===== src/rtl/popcount_pkg.sv =====
// Shared definitions for the sequential population counter.
//   state_t : FSM encoding (IDLE, RUN, DONE)
//   cw()    : bits needed to hold a count of 0..width without wrap
package popcount_pkg;

    typedef enum logic [1:0] {
        IDLE = 2'd0,
        RUN  = 2'd1,
        DONE = 2'd2
    } state_t;

    function automatic int cw(input int width);
        return $clog2(width + 1);
    endfunction

endpackage


===== src/rtl/popcount_chunk.sv =====
// Combinational ones count of an N-bit slice.
//   i_bits : slice to count
//   o_ones : number of set bits in i_bits, cw(N) bits wide
module popcount_chunk
    import popcount_pkg::*;
#(
    parameter  int N  = 4,
    localparam int OW = cw(N)
) (
    input  logic [N-1:0]  i_bits,
    output logic [OW-1:0] o_ones
);

    logic [OW-1:0] w_sum;

    // Ripple sum of individual bits; N is small so the chain stays short.
    always_comb begin
        w_sum = {OW{1'b0}};
        for (int i = 0; i < N; i++) begin
            w_sum = w_sum + OW'(i_bits[i]);
        end
    end

    assign o_ones = w_sum;

endmodule


===== src/rtl/popcount_seq.sv =====
// Multi-cycle ones/zeros counter. A WIDTH-bit word is captured on start and
// counted BITS_PER_CYCLE bits per clock; the result is presented with a
// one-cycle done pulse and held until the next result.
//   clk    : rising-edge clock
//   rst_n  : asynchronous active-low reset
//   start  : request, sampled in IDLE and DONE only
//   mode   : 0 = count ones, 1 = count zeros (captured with start)
//   din    : operand (captured with start)
//   busy   : high while counting (RUN state)
//   done   : one-cycle pulse when count is valid
//   count  : last result, held between done pulses
//   parity : count[0]
module popcount_seq
    import popcount_pkg::*;
#(
    parameter  int WIDTH          = 16,
    parameter  int BITS_PER_CYCLE = 4,
    localparam int CW             = cw(WIDTH)
) (
    input  logic             clk,
    input  logic             rst_n,
    input  logic             start,
    input  logic             mode,
    input  logic [WIDTH-1:0] din,
    output logic             busy,
    output logic             done,
    output logic [CW-1:0]    count,
    output logic             parity
);

    localparam int NCHUNK = WIDTH / BITS_PER_CYCLE;
    localparam int CNTW   = (NCHUNK > 1) ? $clog2(NCHUNK) : 1;
    localparam int OW     = cw(BITS_PER_CYCLE);
    localparam logic [CNTW-1:0] LAST_CHUNK = CNTW'(NCHUNK - 1);

    // Reject configurations that cannot be counted in whole chunks.
    generate
        if (WIDTH < 2 || (WIDTH % BITS_PER_CYCLE) != 0 || BITS_PER_CYCLE < 1) begin : g_bad_param
            $error("popcount_seq: WIDTH must be >= 2 and a multiple of BITS_PER_CYCLE");
        end
    endgenerate

    state_t           r_state;
    logic [WIDTH-1:0] r_shift;
    logic [CW-1:0]    r_acc;
    logic [CNTW-1:0]  r_chunk;
    logic [CW-1:0]    r_count;
    logic             r_busy;
    logic             r_done;

    logic [OW-1:0]    w_chunk;
    logic [CW-1:0]    w_sum;

    popcount_chunk #(
        .N (BITS_PER_CYCLE)
    ) u_chunk (
        .i_bits (r_shift[BITS_PER_CYCLE-1:0]),
        .o_ones (w_chunk)
    );

    // Running total including the chunk being processed this cycle.
    assign w_sum = r_acc + CW'(w_chunk);

    // FSM, datapath and registered status outputs.
    always_ff @(posedge clk or negedge rst_n) begin
        if (!rst_n) begin
            r_state <= IDLE;
            r_shift <= {WIDTH{1'b0}};
            r_acc   <= {CW{1'b0}};
            r_chunk <= {CNTW{1'b0}};
            r_count <= {CW{1'b0}};
            r_busy  <= 1'b0;
            r_done  <= 1'b0;
        end else begin
            r_done <= 1'b0;
            case (r_state)
                IDLE, DONE: begin
                    // DONE accepts a new request exactly like IDLE so
                    // back-to-back requests lose no cycle.
                    if (start) begin
                        r_shift <= mode ? ~din : din;
                        r_acc   <= {CW{1'b0}};
                        r_chunk <= {CNTW{1'b0}};
                        r_state <= RUN;
                        r_busy  <= 1'b1;
                    end else begin
                        r_state <= IDLE;
                        r_busy  <= 1'b0;
                    end
                end
                RUN: begin
                    r_acc   <= w_sum;
                    r_shift <= r_shift >> BITS_PER_CYCLE;
                    r_chunk <= r_chunk + CNTW'(1);
                    if (r_chunk == LAST_CHUNK) begin
                        r_count <= w_sum;
                        r_state <= DONE;
                        r_busy  <= 1'b0;
                        r_done  <= 1'b1;
                    end else begin
                        r_state <= RUN;
                        r_busy  <= 1'b1;
                    end
                end
                default: begin
                    r_state <= IDLE;
                    r_busy  <= 1'b0;
                end
            endcase
        end
    end

    assign busy   = r_busy;
    assign done   = r_done;
    assign count  = r_count;
    assign parity = r_count[0];

endmodule


===== config.mk =====
export PLATFORM = asap7
export DESIGN_NAME = popcount_seq
export DESIGN_NICKNAME = d
export VERILOG_FILES = /design/src/rtl/popcount_pkg.sv /design/src/rtl/popcount_chunk.sv /design/src/rtl/popcount_seq.sv
export SDC_FILE = /design/constraint.sdc
export NUM_CORES = 1
export LEC_CHECK = 0
export BUFFER_PORTS_ARGS = -buffer_cell BUFx2_ASAP7_75t_R
export CORE_MARGIN = 0.5
export CORE_UTILIZATION = 59
export CORNER = TC
export CTS_BUF_LIST = BUFx4_ASAP7_75t_R
export CTS_CLUSTER_SIZE = 20
export DETAILED_ROUTE_END_ITERATION = 10
export PLACE_DENSITY = 0.83
export SYNTH_ARGS = -nofsm -noshare
export SYNTH_HDL_FRONTEND = slang
export SYNTH_HIERARCHICAL = 1
export SYNTH_MINIMUM_KEEP_SIZE = 0
export SYNTH_SLANG_ARGS = --single-unit

===== constraint.sdc =====
# times in ps, capacitances in fF
create_clock -name clk -period 460 [get_ports clk]
set_clock_uncertainty 5 [all_clocks]
set_input_delay 46 -clock clk [delete_from_list [all_inputs] [get_ports clk]]
set_output_delay 46 -clock clk [all_outputs]
set_load 2 [all_outputs]

Word-level counts from Yosys, hierarchy flattened
Cells that the tools add are included.
{"block": "classes", "n_addsub": 5, "eq_ne": 4, "muxes": 15, "n_bitwise": 1, "reduce_logical": 5}
{"op": "$mux 16", "count": 2}
{"op": "$pmux 16 s2", "count": 1}
{"op": "$not 16->16", "count": 1}
{"op": "$pmux 5 s2", "count": 1}
{"op": "$pmux 2 s2", "count": 2}
{"op": "$add 3x1->3", "count": 2}
{"op": "$add 5x3->5", "count": 1}
{"op": "$mux 1", "count": 5}
{"op": "$mux 5", "count": 1}
{"op": "$eq 2x2->1 const B", "count": 2}
{"op": "$mux 2", "count": 2}
{"op": "$reduce_and 2->1", "count": 2}
{"op": "$add 1x1->2", "count": 1}
{"op": "$add 2x1->2 const B", "count": 1}
{"op": "$eq 2x1->1 const B", "count": 1}
{"op": "$logic_not 2->1", "count": 1}
{"op": "$ne 2x2->1 const B", "count": 1}
{"op": "$pmux 1 s2", "count": 1}
{"op": "$reduce_bool 2->1", "count": 1}
{"op": "$reduce_or 2->1", "count": 1}
{"block": "totals", "reg_bits": 32, "in_bits": 20, "output_inout_bits": 8, "word_cells": 37}

Logic depth before layout (Yosys ltp)
Gate-level depths: netlist (run 1).
{"block": "depth", "ltp_word": 5, "mapped_depth": 10, "ltp_nobuf": 10}

Hierarchy
Netlist (run 1), hierarchy kept.
{"module": "popcount_seq", "n_inst": 1, "cells_each": 147, "area_per_inst_um2": 24.392, "seq_area_each_um2": 11.372}
{"module": "popcount_chunk", "n_inst": 1, "cells_each": 7, "area_per_inst_um2": 0.948, "seq_area_each_um2": 0.000}

Worst setup path after synthesis (run 1)
OpenSTA, ideal clock, no wires.
{"block": "synth_path", "kind": "register to register", "from": "reg r_shift[1]", "to": "reg r_count[3] (netlist: count[3])", "setup_time_ps": 8.5, "t_arrival_ps": 380.9, "t_required_ps": 446.5, "setup_slack_ps": 65.6, "stages_incl_launch_ff": 10, "n_path_buf": 0, "synth_period_minus_slack_ps": 394.4, "cell_sequence": "DFFASRHQNx1 INVx1 FAx1 XNOR2x2 AND2x2 FAx1 FAx1 XOR2x2 NOR2x1 AO21x1"}
{"block": "synth_between", "elab_chain_cells": 4}
{"element": "start, declared", "line": "popcount_seq.sv:44", "rtl": "logic [WIDTH-1:0] r_shift;"}
{"element": "start signal, assigned", "line": "popcount_seq.sv:68", "rtl": "r_shift <= {WIDTH{1'b0}};"}
{"element": "start signal, assigned", "line": "popcount_seq.sv:81", "rtl": "r_shift <= mode ? ~din : din;"}
{"element": "start signal, assigned", "line": "popcount_seq.sv:93", "rtl": "r_shift <= r_shift >> BITS_PER_CYCLE;"}
{"element": "$add 1x1->2", "line": "popcount_chunk.sv:20", "rtl": "w_sum = w_sum + OW'(i_bits[i]);"}
{"element": "$add 3x1->3 (2 in a row)", "line": "popcount_chunk.sv:20"}
{"element": "named net w_chunk[0]", "line": "popcount_seq.sv:51", "rtl": "logic [OW-1:0] w_chunk;"}
{"element": "$add 5x3->5", "line": "popcount_seq.sv:62", "rtl": "assign w_sum = r_acc + CW'(w_chunk);"}
{"element": "end signal, assigned", "line": "popcount_seq.sv:71", "rtl": "r_count <= {CW{1'b0}};"}
{"element": "end signal, assigned", "line": "popcount_seq.sv:96", "rtl": "r_count <= w_sum;"}
{"element": "end, declared", "line": "popcount_seq.sv:47", "rtl": "logic [CW-1:0] r_count;"}
The timed path passes the listed nets, and every way through them passes these cells.
A chain may end at the register's enable or synchronous reset.

Final worst setup path (run 1)
{"block": "layout_path", "from": "reg r_shift[0]", "to": "reg r_count[3] (netlist: count[3])"}
Same word-level chain as after synthesis.

==> results of run 1 <==
worst register-to-register path, delay by kind of cell (launching register included):
family	cells	stage delay (ps)
adders and majority gates	3	160
and+or+nand+nor	2	34
DFF	1	65
xor gates and xnor gates	2	99
AOI/OAI and AO/OA	1	25
buffers and inverters	1	21
cells by family (layout without fill, tap and decap cells):
logic type / Yosys count / after routing / synth area share [%]
xor gates and xnor gates: 19 / 19 / 12.0
and+or+nand+nor: 21 / 21 / 8.52
adders and majority gates: 5 / 5 / 3.45
buffers and inverters: 30 / 57 / 7.42
other: 1 / 30 / 0.173
DFF: 30 / 30 / 44.9
AOI/OAI and AO/OA: 48 / 48 / 23.5
final timing paths:
path | depth (start not counted) | startpoint | slack (ps) | endpoint
min in group clk | 2 | start | 11 | r_state[0]
max in group asynchronous | 1 | rst_n | 410 | r_acc[0]
hold / removal | 1 | rst_n | 5 | r_state[0]
setup / recovery | 9 | r_shift[0] | 48 | count[3]
setup reg to reg | 9 | r_shift[0] | 48 | count[3]
hold reg to reg | 1 | r_shift[7] | 51 | r_shift[7]
layout make-up:
type	count	area, sq um	area share, %
repair buffers	28	2.06	6.85
well taps	48	1.40	4.67
inverters	22	1.09	3.65
clock buffers	7	0.714	2.38
flip-flops and latches	30	11.4	37.9
tie cells	30	1.31	4.38
multi-input cells	93	12.0	40.2
flip-flops by register name, summed over array words and instances (netlist names):
register / cells
r_shift: 16
count: 5
r_acc: 5
r_chunk: 2
done: 1
r_state: 1
power groups by stage:
stage / registers, W / logic (W) / clock network (W)
global route: 0.000151 / 0.000264 / 0.0000542
detailed placement: 0.000151 / 0.000252 / 0
global placement: 0.000150 / 0.000247 / 0
finish: 0.000149 / 0.000251 / 0.0000514
floorplan: 0.000147 / 0.000230 / 0
CTS: 0.000149 / 0.000253 / 0.0000520
routing by layer:
metal,part of all wire (%),up-vias
M6,0,0
M4,8.0,20
M7,0,-
M2,35,885
M3,54,79
M1,-,584
M5,3.5,0
synthesized netlist by cell type (all sizes together):
cell        n
MAJ         2
DFFASRHQN  30
TIEHI       1
XOR2        2
OAI22       5
XNOR2      17
AND4        1
OAI21      15
OA211       2
OR4         1
OA21        1
AND3        3
AO21       10
BUF         8
AND2        5
AO31        1
NAND2       2
OR3         2
AOI21       2
FA          3
OA22       12
INV        22
NOR2        7
through the flow:
step	hold WS [ps]	area (sq um)
final	4.93	30.0
after global routing	9.22	30.0
after CTS	9.28	30.0
after detailed placement	51.3	29.3
after global placement	50.8	29.3
after floorplan	19.8	26.6
==> run summary, run 1 <==
The number of buffers between clock root and the deepest sink is 2. The number of global-route vias before repair came to 1616. The worst path meets setup with 47.6 ps of slack. The post-cts repair resize count came out at 0. The total number of clock tree sinks is 30. The worst slew margin relative to its limit came out at 56.5%.

The max-cap violation count is 0. Among all stages on the critical path, the largest delay is contributed by FAx1. STA classifies the critical path startpoint as a flip-flop. The layout cell share with drive strength beyond 1 is 42.9%. Of the total power, the share spent switching nets is 42.3%. The region available for standard cell placement spans 42.0 sq um. The net switching power is 0.000191 W. The final HPWL from detailed placement came out at 286 microns. The overall routing resource usage came out at 9.07%.

The critical path's largest stage delay is 67 ps. The x dimension of the die is 7.55 microns. The sequential element share of the synthesized area came out at 44.9%. The wire length of the first global-routing pass came out at 650 microns. The final cell count without fillers came out at 258. Setup repair after global routing left no endpoint under its margin. The global-route congestion overflow total came out at 0. The maximum fanout along the worst path is 4. The worst setup slack before clock tree synthesis is 45.6 ps. The post-route M2 wirelength came out at 130 microns. The M3 global-route usage is 19.4%. The flow ran to the end, and the final reports show no timing, DRC or antenna violations.

Detailed routing placed a total of 201 microns of wire on M3. The violation count after the first detailed-routing iteration came out at 49. After synthesis, the netlist uses 31 different library cells.

The filler cell count came out at 227. The leakage dissipation came out at 18.6 nW. TritonCTS built the clock tree.

For this run, the share of the core covered by cells in the final layout is 71.4%. The routed wirelength normalized by instance count came out at 1.45 microns. Per report_power, the combinational group accounts for 55.6% of the total.

After layout, the worst path uses 89.7% of the clock period. The critical path goes through INVx1 -> FAx1 -> XNOR2x2 -> AND2x2 -> FAx1 -> FAx1 -> XOR2x2 -> NOR2x1 -> AO21x1. The peak supply drop came out at 3.14 mV. The fraction of synthesized cell area taken by the top area cell type came out at 44.9%. The y dimension of the die came out at 7.55 microns.

The type of the setup path with the least slack is flip-flop to flip-flop. The number of hold-slack violations in the final timing report came out at 0. Global routing consumed, on the M4 layer, 3.22% of the routing resources. The number of synthesis warnings came out at 33.

Counting stages on the worst path, the most repeated cell is FAx1. After detailed routing, the number of remaining DRC violations is 0. The final max-slew violation count came out at 0.

The clock network is responsible for 11.4% of the overall power. For this design the ratio of total power to cell area is 15100 nW/um^2. The detail route stage leaves a number of antenna-violating nets equal to 0. The mean number of vias per cell came out at 6.08. The cell-internal power came out at 0.000260 W. The time the worst path needs with I/O delays and setup is 412 ps. The number of buffers and inverters on the critical path is 1. The total design power is 0.000452 W. The kind of end point of the critical path is a flip-flop. The actual transition at the worst max-transition pin is 139 ps.

The standard-cell row count came out at 24. The number of nets in the finished design is 233. The starting density of the core came out at 60.3%. The total number of vias is 1568. The clock-pin slew on the worst setup and hold paths came out at 18 ps. After global routing, the most crowded layer is M3. The worst-skew pair later-pin latency is 53 ps. From synthesis to final layout, the design area changed by 18.4%. The number of I/O port buffers is 27.

Setup total negative slack on the finished layout was measured at 0 ps. The clock tree synthesis step divided the H-tree into 2 levels. In the post-synthesis netlist, the biggest area contributors are DFFASRHQNx1, XNOR2x2, OA22x2, OAI21x1, INVx1. The path class of the tightest hold or removal check is primary input to async pin. For this design the top-level I/O count stands at 28. The signal arrival time at the worst endpoint is 456 ps.

The sequential share of power came out at 33.0%. The M2 routing resource usage after global routing is 18.0%. For this design, the CTS-stage hold fixing added 0 buffers. The area of the mapped netlist came out at 25.3 sq um. The total length of routed M4 wires came out at 30 microns. The pre-antenna-repair detailed-routing pass consisted of 2 iterations. The synthesized design contains 30 register bits.

The post-synthesis cell type with the largest combined area is DFFASRHQNx1. Synthesis produced a netlist whose cell count is 154. The pin count of the biggest net entering global routing is 31. The highest clock rate came out at 2420 MHz. In the layout the commonest cells are DFFASRHQNx1, TIEHIx1, BUFx2. The root buffer cell chosen for the clock tree is BUFx4.

The kind of cell with the highest combined delay along the critical path is adder cells. The number of buffers inserted to repair setup after CTS is 0. The number of antenna repair diodes is 0.

The number of placed cells counting well taps came out at 251. Each instance of the synthesized netlist takes up on average 0.165 sq um. The post-detailed-routing wire length came out at 375 microns. The final estimated routing congestion in global placement is 0.492. The number of buffers added by the clock tree synthesis step is 5.

The final setup violation count is 0. The required time at the endpoint of the critical path came out at 504 ps. The overall die area is 57.0 sq um.
Power figures use the tool's default switching activity.
==> run 2: changes to the inputs <==
--- a/config.mk
+++ b/config.mk
@@ -5,7 +5,9 @@
 export SDC_FILE = /design/constraint.sdc
 export NUM_CORES = 1
 export LEC_CHECK = 0
+export ABC_AREA = 1
 export BUFFER_PORTS_ARGS = -buffer_cell BUFx2_ASAP7_75t_R
+export CAP_MARGIN = 10
 export CORE_MARGIN = 0.5
 export CORE_UTILIZATION = 59
 export CORNER = TC
==> constraint.sdc (replaced) <==
# times in ps, capacitances in fF
create_clock -name clk -period 420 [get_ports clk]
set_clock_uncertainty 5 [all_clocks]
set_input_delay 42 -clock clk [delete_from_list [all_inputs] [get_ports clk]]
set_output_delay 42 -clock clk [all_outputs]
set_load 2 [all_outputs]
==> run 2 against run 1 <==
Net effect: power grew 17%; synthesized cell count grew 12%; wire length grew 2.4%; sequential power grew 10%; cell area grew 4.9%; utilization grew 1.1 points; register-to-register slack lost 31 ps; worst setup slack lost 31 ps; sequential share of layout area shrank 1.8 points; die area grew 5.4%.
==> run summary, run 2 <==
The total number of clock tree sinks came out at 30 (unchanged). The final estimated routing congestion in global placement came out at 0.486 (-1.3%). The overall routing resource usage came out at 8.89% (-0.18 points). The worst setup slack before clock tree synthesis came out at -3.40 ps (-49.0 ps). The placeable core area is 43.4 sq um (+3.3%). The clock tree from TritonCTS is built. The area of the mapped netlist was 26.9 sq um (+6.2%). The required time at the endpoint of the critical path is 462 ps (-41 ps).

The fraction of synthesized cell area taken by the top area cell type is 42.3% (-2.6 points). The net switching power came out at 0.000231 W (+21%). The setup TNS after final layout is 0 ps (unchanged). The register bit count reported by yosys is 30 (unchanged). The number of nets with antenna violations after detailed routing came out at 0 (unchanged).

The violation count after the first detailed-routing iteration came to 48 (-2.0%). The number of I/O port buffers came out at 27 (unchanged). The number of antenna repair diodes was 0 (unchanged). The time the worst path needs with I/O delays and setup came to 403 ps (-9.11 ps).

The CTS root buffer is BUFx4. The biggest area contributor in the post-synthesis netlist is DFFASRHQNx1. Setup repair after global routing left no endpoint under its margin.

The layout cell share with drive strength beyond 1 was 33.2% (-9.7 points). The number of nets in the finished design was 252 (+8.2%). The starting density of the core is 62.0% (+1.7 points). The register-to-register setup slack is 17 ps (-31 ps). The standard-cell row count came out at 24 (unchanged). The number of buffers added by the clock tree synthesis step came to 5 (unchanged). Leaving out fill and tap cells, the most frequent cells in the layout are DFFASRHQNx1, TIEHIx1, INVx1, BUFx2, NAND2x1. DFFASRHQNx1 is the most common cell in the netlist.

The y dimension of the die came out at 7.75 microns (+2.7%). The power density over cell area is 16800 nW/um^2 (+11%). The total number of vias came to 1585 (+1.1%).

The end-of-flow core utilization came to 72.5% (+1.1 points). The mean number of vias per cell came out at 5.72 (-5.8%). The leakage dissipation is 19.0 nW (+2.0%).

The slack of the critical path is 16.7 ps (-30.9 ps). The global-route congestion overflow total came to 0 (unchanged). The overall die area came out at 60.1 sq um (+5.4%). The total design power came out at 0.000527 W (+17%). The worst hold path belongs to the class primary input to async pin. The final design instance area without fill came out at 31.4 sq um (+4.9%). The max-cap violation count is 0 (unchanged). The type of the setup path with the least slack is flip-flop to flip-flop. The synthesized instance count is 173 (+12%). The number of hold-slack violations in the final timing report is 0 (unchanged). The worst slew margin relative to its limit came out at 57.7% (+1.2 points). The x dimension of the die is 7.75 microns (+2.7%).

The count of cell types in the netlist came out at 28 (-9.7%). The count of hold-fix buffers inserted at cts is 0 (unchanged). Counting instances in the post-synthesis netlist gives the leading cell types as DFFASRHQNx1, INVx1, NAND2x1. The pin count of the biggest net entering global routing came out at 31 (unchanged). The run finished with clean final reports. The sequential element share of the synthesized area is 42.3% (-2.6 points). STA classifies the critical path endpoint as a flip-flop. The number of buffers between clock root and the deepest sink came to 2 (unchanged). The register with the most flip-flops is r_shift. The average cell area after synthesis was 0.156 sq um (-5.4%). Ranked by total cell area, the synthesized netlist is headed by DFFASRHQNx1, XOR2x2, OAI21x1, NAND2x1, NAND3x1.

The peak supply drop is 3.76 mV (+20%). The final HPWL from detailed placement came out at 282 microns (-1.6%). The share of async-settable or async-resettable flops after synthesis is 100% (unchanged).

The number of flip-flops under the largest register name is 16 (unchanged). The highest clock rate is 2480 MHz (+2.3%). The signal arrival time at the worst endpoint came out at 446 ps (-10 ps). The boundary pin count was 28 (unchanged). The number of global-route vias before repair came out at 1514 (-6.3%).

The synthesis-to-finish area growth came out at 16.8%. The actual transition at the worst max-transition pin is 135 ps (-3.78 ps). The first-pass detailed-route iteration total came to 2 (unchanged). The final max-slew violation count came out at 0 (unchanged). The type of origin of the critical path is a flip-flop. The final setup violation count came out at 0 (unchanged). The relative contribution of combinational cells to total power came out at 58.1% (+2.5 points). The worst-skew pair later-pin latency came to 53 ps (about the same). The fraction of the cycle the final worst path needs came out at 96.0% (+6.4 points). The cell-internal power came out at 0.000297 W (+14%).

The sequential share of power came to 31.1% (-1.9 points). The area of placed instances came out at 30.6 sq um (+4.7%). The post-cts repair resize count is 0 (unchanged). The number of buffers inserted to repair setup after CTS came out at 1 (+1). The number of H-tree levels came out at 2 (unchanged). The routed wirelength normalized by instance count came out at 1.39 microns (-4.6%). The number of remaining DRC errors is 0 (unchanged).

The most used flip-flop cell after synthesis is DFFASRHQNx1. The clock-pin slew on the worst setup and hold paths came out at 19 ps (about the same). The maximum fanout along the worst path came to 3 (-1). The post-detailed-routing wire length came out at 384 microns (+2.4%). The proportion of power drawn by the clock network is 10.8% (-0.6 points). The number of synthesis warnings came to 33 (unchanged). The wire length of the first global-routing pass came out at 656 microns (+0.92%). The switching power as a share of total power is 43.7% (+1.4 points).
[run 2: cell count changes after synthesis, sizes merged, moves of 5 or more]
cell   previous run  this run
INV              22        31
NAND2             2        19
OAI22             5         0
AO21             10         0
OA22             12         0
NAND3             0         9
AO22              0         8
OR3               2        10
XNOR2            17         3
XOR2              2        16
AOI22             0         5
[run 2: path summary, 6_finish.rpt]
check                                   end  cells after the start       start
worst max-delay path               count[2]                      9  r_shift[1]
worst min-delay path                   done                      1       rst_n
worst max register to register     count[2]                      9  r_shift[1]
worst min register to register   r_shift[2]                      1  r_shift[6]
max in group asynchronous        r_shift[4]                      1       rst_n
min in group clk                r_shift[14]                      3     din[14]
[run 2: cell type report]
cell class                      count  area, sq um
Clock buffer                        7        0.714
Timing Repair Buffer               28         2.06
Tap cell                           48         1.40
Tie cell                           30         1.31
Fill cell                         216         11.9
Inverter                           31         1.46
Sequential cell                    30         11.4
Multi-Input combinational cell    103         13.1
[run 2: kinds of logic after synthesis]
kind of cell	after synthesis	share of synthesized area [%]
other	1	0.163
AND/OR/NAND/NOR	48	19.6
flip-flops	30	42.3
AO/OA/AOI/OAI	33	15.6
adder cells (fa/ha/maj)	3	2.28
XOR/XNOR	19	11.3
buffers and inverters	39	8.78
[run 2: metal layers]
layer  vias to the layer above  part of all wire [%]  routed length (microns)  track usage (%)
M2                         875                    38                      147             20.2
M1                         621                     -                        -                -
M4                          19                   6.3                       24             2.76
M3                          70                    52                      198             17.7
M5                           0                   3.6                       14             2.90
M6                           0                     0                        0                0
M7                           -                     0                        0                0
[run 2: per-stage QoR]
step / std cells / hold slack, ps
3_5_place_dp: 269 / 51.5
3_3_place_gp: 269 / 50.8
5_1_grt: 277 / 2.81
6_report: 277 / 2.25
2_1_floorplan: 202 / 15.8
4_1_cts: 277 / 4.06
[run 2: power groups by stage]
stage | sequential (W) | clock (W) | combinational, W
after CTS | 0.000164 | 0.0000566 | 0.000308
after floorplan | 0.000163 | 0 | 0.000281
after global routing | 0.000166 | 0.0000594 | 0.000322
after detailed placement | 0.000166 | 0 | 0.000301
after global placement | 0.000165 | 0 | 0.000297
final | 0.000164 | 0.0000567 | 0.000306
[run 2: critical path: stages, from the launching register on]
cell and delay [ps]:
DFFASRHQNx1 56, INVx1 24, FAx1 58, BUFx3 28, XNOR2x2 37, AND2x2 23
FAx1 43, FAx1 80, NAND2x1 30, OAI21x1 14
==> run 3: changes to the inputs <==
--- a/config.mk
+++ b/config.mk
@@ -6,15 +6,15 @@
 export NUM_CORES = 1
 export LEC_CHECK = 0
 export ABC_AREA = 1
-export BUFFER_PORTS_ARGS = -buffer_cell BUFx2_ASAP7_75t_R
+export BUFFER_PORTS_ARGS = -buffer_cell BUFx4_ASAP7_75t_R
 export CAP_MARGIN = 10
 export CORE_MARGIN = 0.5
-export CORE_UTILIZATION = 59
+export CORE_UTILIZATION = 55
 export CORNER = TC
 export CTS_BUF_LIST = BUFx4_ASAP7_75t_R
 export CTS_CLUSTER_SIZE = 20
 export DETAILED_ROUTE_END_ITERATION = 10
-export PLACE_DENSITY = 0.83
+export PLACE_DENSITY = 0.78
 export SYNTH_ARGS = -nofsm -noshare
 export SYNTH_HDL_FRONTEND = slang
 export SYNTH_HIERARCHICAL = 1
==> run 3 against run 2 <==
Net effect: power increased by 1.7%; register-to-register slack lost 2 ps; non-clock buffer count rose by 1; first-iteration DRC count shrank 35%; global-route usage down 0.12 points; die area is 6.3% higher; sequential power barely moved; clock power is 0.9% lower; via count rose by 6.0%; critical path depth stayed put; critical path type unchanged; critical endpoint unchanged; largest power group unchanged.
==> run summary, run 3 (synthesis gave the netlist of run 2 again) <==
The run finished with clean final reports. The required time at the endpoint of the critical path is 463 ps (about the same). The post-detailed-routing wire length is 417 microns (+8.6%). The wire length of the first global-routing pass is 719 microns (+9.6%). The number of remaining DRC errors is 0 (unchanged).

The register cell area after layout came to 11.4 sq um (unchanged). The violation count after the first detailed-routing iteration came out at 31 (-35%). The number of nets in the finished design is 253 (+0.40%). The actual transition at the worst max-transition pin came out at 90.7 ps (-44.8 ps). The maximum fanout along the worst path came to 3 (unchanged).

The worst slew margin relative to its limit came to 71.7% (+14 points). The standard-cell row count came out at 25 (+4.2%). The mean number of vias per cell was 5.98 (+4.5%). Traced cell by cell, the critical path runs through INVx1 -> FAx1 -> BUFx3 -> XNOR2x2 -> AND2x2 -> FAx1 -> FAx1 -> NAND2x1 -> OAI21x1. The critical path's largest stage delay is 77 ps (-3 ps).

The max-cap violation count came out at 0 (unchanged). The number of global-route vias before repair is 1668 (+10%). The final HPWL from detailed placement came to 302 microns (+7.3%). The final estimated routing congestion in global placement came out at 0.491 (+1.2%). The first-pass detailed-route iteration total is 2 (unchanged). The y dimension of the die is 8.00 microns (+3.1%). The M3 global-route usage came to 17.1% (-0.67 points). The overall die area came out at 63.9 sq um (+6.3%). The slack of the critical path is 14.3 ps (-2.46 ps). The number of nets with antenna violations after detailed routing came out at 0 (unchanged). The setup TNS after final layout is 0 ps (unchanged).

The final setup violation count came out at 0 (unchanged). The placeable core area came to 46.7 sq um (+7.5%). The x dimension of the die came to 8.00 microns (+3.1%). TritonCTS built the clock tree.

r_shift holds more flip-flops than any other register. The area of placed instances came to 31.5 sq um (+2.8%). The M4 track utilization from global routing came out at 3.22% (+0.46 points). The routed wirelength normalized by instance count was 1.48 microns (+7.0%). The total length of routed M4 wires is 33 microns (+38%). In this run the worst hold path is classified as primary input to async pin. The number of H-tree levels was 2 (unchanged). The critical path is of the flip-flop to flip-flop type. Among the stages of the critical path, the cell type that occurs most often is FAx1.

The total number of vias came to 1680 (+6.0%). The global-route congestion overflow total came out at 0 (unchanged). The slowest stage of the critical path belongs to the cell FAx1. The filler cell count is 240 (+11%). The peak supply drop came to 3.21 mV (-15%). The post-route M2 wirelength is 156 microns (+6.1%).

Setup repair after global routing left no endpoint under its margin. The clock-pin slew on the worst setup and hold paths is 20 ps (+2 ps). The total design power came out at 0.000536 W (+1.7%). The number of I/O port buffers came out at 27 (unchanged). The end-of-flow core utilization is 69.4% (-3.1 points).

The worst setup slack before clock tree synthesis came out at 1.58 ps (+4.98 ps). The starting density of the core came out at 57.7% (-4.3 points). The final design instance area without fill came out at 32.4 sq um (+3.0%). The number of hold-slack violations in the final timing report is 0 (unchanged). The number of flip-flops under the largest register name came out at 16 (unchanged). The leakage dissipation is 20.5 nW (+8.0%). The number of antenna repair diodes was 0 (unchanged). The highest clock rate is 2460 MHz (-0.60%). The number of buffers between clock root and the deepest sink came out at 2 (unchanged). The combined area of the multi-input logic cells is 13.1 sq um (unchanged). The total number of clock tree sinks is 30 (unchanged). The power density over cell area came to 16600 nW/um^2 (-1.2%). The worst setup path is captured at a flip-flop. The synthesis-to-finish area growth came out at 20.3%.

The most congested layer reported by global routing is M2. The routed length on M3 was 209 microns (+5.6%). The final max-slew violation count is 0 (unchanged). The number of buffers added by the clock tree synthesis step came out at 5 (unchanged).

The M2 routing resource usage after global routing is 19.3% (-0.97 points). The post-cts repair resize count is 0 (unchanged). The top cell types in the final layout, fill and taps aside, are BUFx4, DFFASRHQNx1, TIEHIx1. The overall routing resource usage is 8.77% (-0.12 points). The CTS root buffer is BUFx4.

The fraction of the cycle the final worst path needs came out at 96.6% (+0.58 points). The pin count of the biggest net entering global routing is 31 (unchanged). The boundary pin count is 28 (unchanged). The time the worst path needs with I/O delays and setup is 406 ps (+2.46 ps).

STA classifies the critical path startpoint as a flip-flop. The most frequent standard cell in the layout excluding fill and tap cells is BUFx4. The worst-skew pair later-pin latency is 54 ps (about the same). The layout cell share with drive strength beyond 1 came out at 33.8% (+0.58 points). The signal arrival time at the worst endpoint is 449 ps (+3 ps).
-- run 3: cell types whose count changed in the layout (fill, tap and decap cells not counted), sizes merged --
cell and change:
INV +2
-- run 3: area by class of cell --
cell class,count,area share [%]
clock buffers,6,1.89
clock inverters,2,0.360
inverters,31,4.50
multi-input cells,103,40.6
flip-flops and latches,30,35.1
well taps,50,4.50
tie cells,30,4.05
repair buffers,29,9.00
-- run 3: critical path, delay by kind of cell (launching register included) --
kind	cells	cell delay, ps
adders and majority gates	3	182
DFF	1	58
buffers and inverters	2	53
and+or+nand+nor	2	51
xor gates and xnor gates	1	37
AOI/OAI and AO/OA	1	13
-- run 3: repair_timing --
item | CTS | global route
hold buffers | 1 | 0
endpoints found under the setup margin | 1 | 0
hold endpoints to repair | 30 | 0
setup buffers | 1 | 0
-- run 3: worst paths after layout --
kind	slack, ps	depth (start not counted)	to	startpoint
hold reg to reg	48	1	r_shift[2]	r_shift[6]
max in group asynchronous	377	2	r_shift[13]	rst_n
setup reg to reg	14	9	count[2]	r_shift[0]
setup / recovery	14	9	count[2]	r_shift[0]
min in group clk	33	4	r_shift[8]	din[8]
hold / removal	6	2	r_chunk[1]	rst_n
-- run 3: power breakdown --
group / total [W] / internal, W / switching [W]
clock: 0.0000562 / 0.0000268 / 0.0000294
sequential: 0.000164 / 0.000137 / 0.0000271
combinational: 0.000316 / 0.000138 / 0.000178
-- run 3: metal layers --
metal	part of all wire [%]	vias to the layer above
M6	0	0
M5	4.1	0
M3	50	91
M4	7.9	22
M7	0	-
M2	37	943
M1	-	624
-- run 3: per-stage QoR --
step                std cells  hold WS, ps
floorplan                 202         15.8
global placement          271         50.9
detailed placement        271         51.8
CTS                       281         8.65
global route              281         8.41
finish                    281         5.81
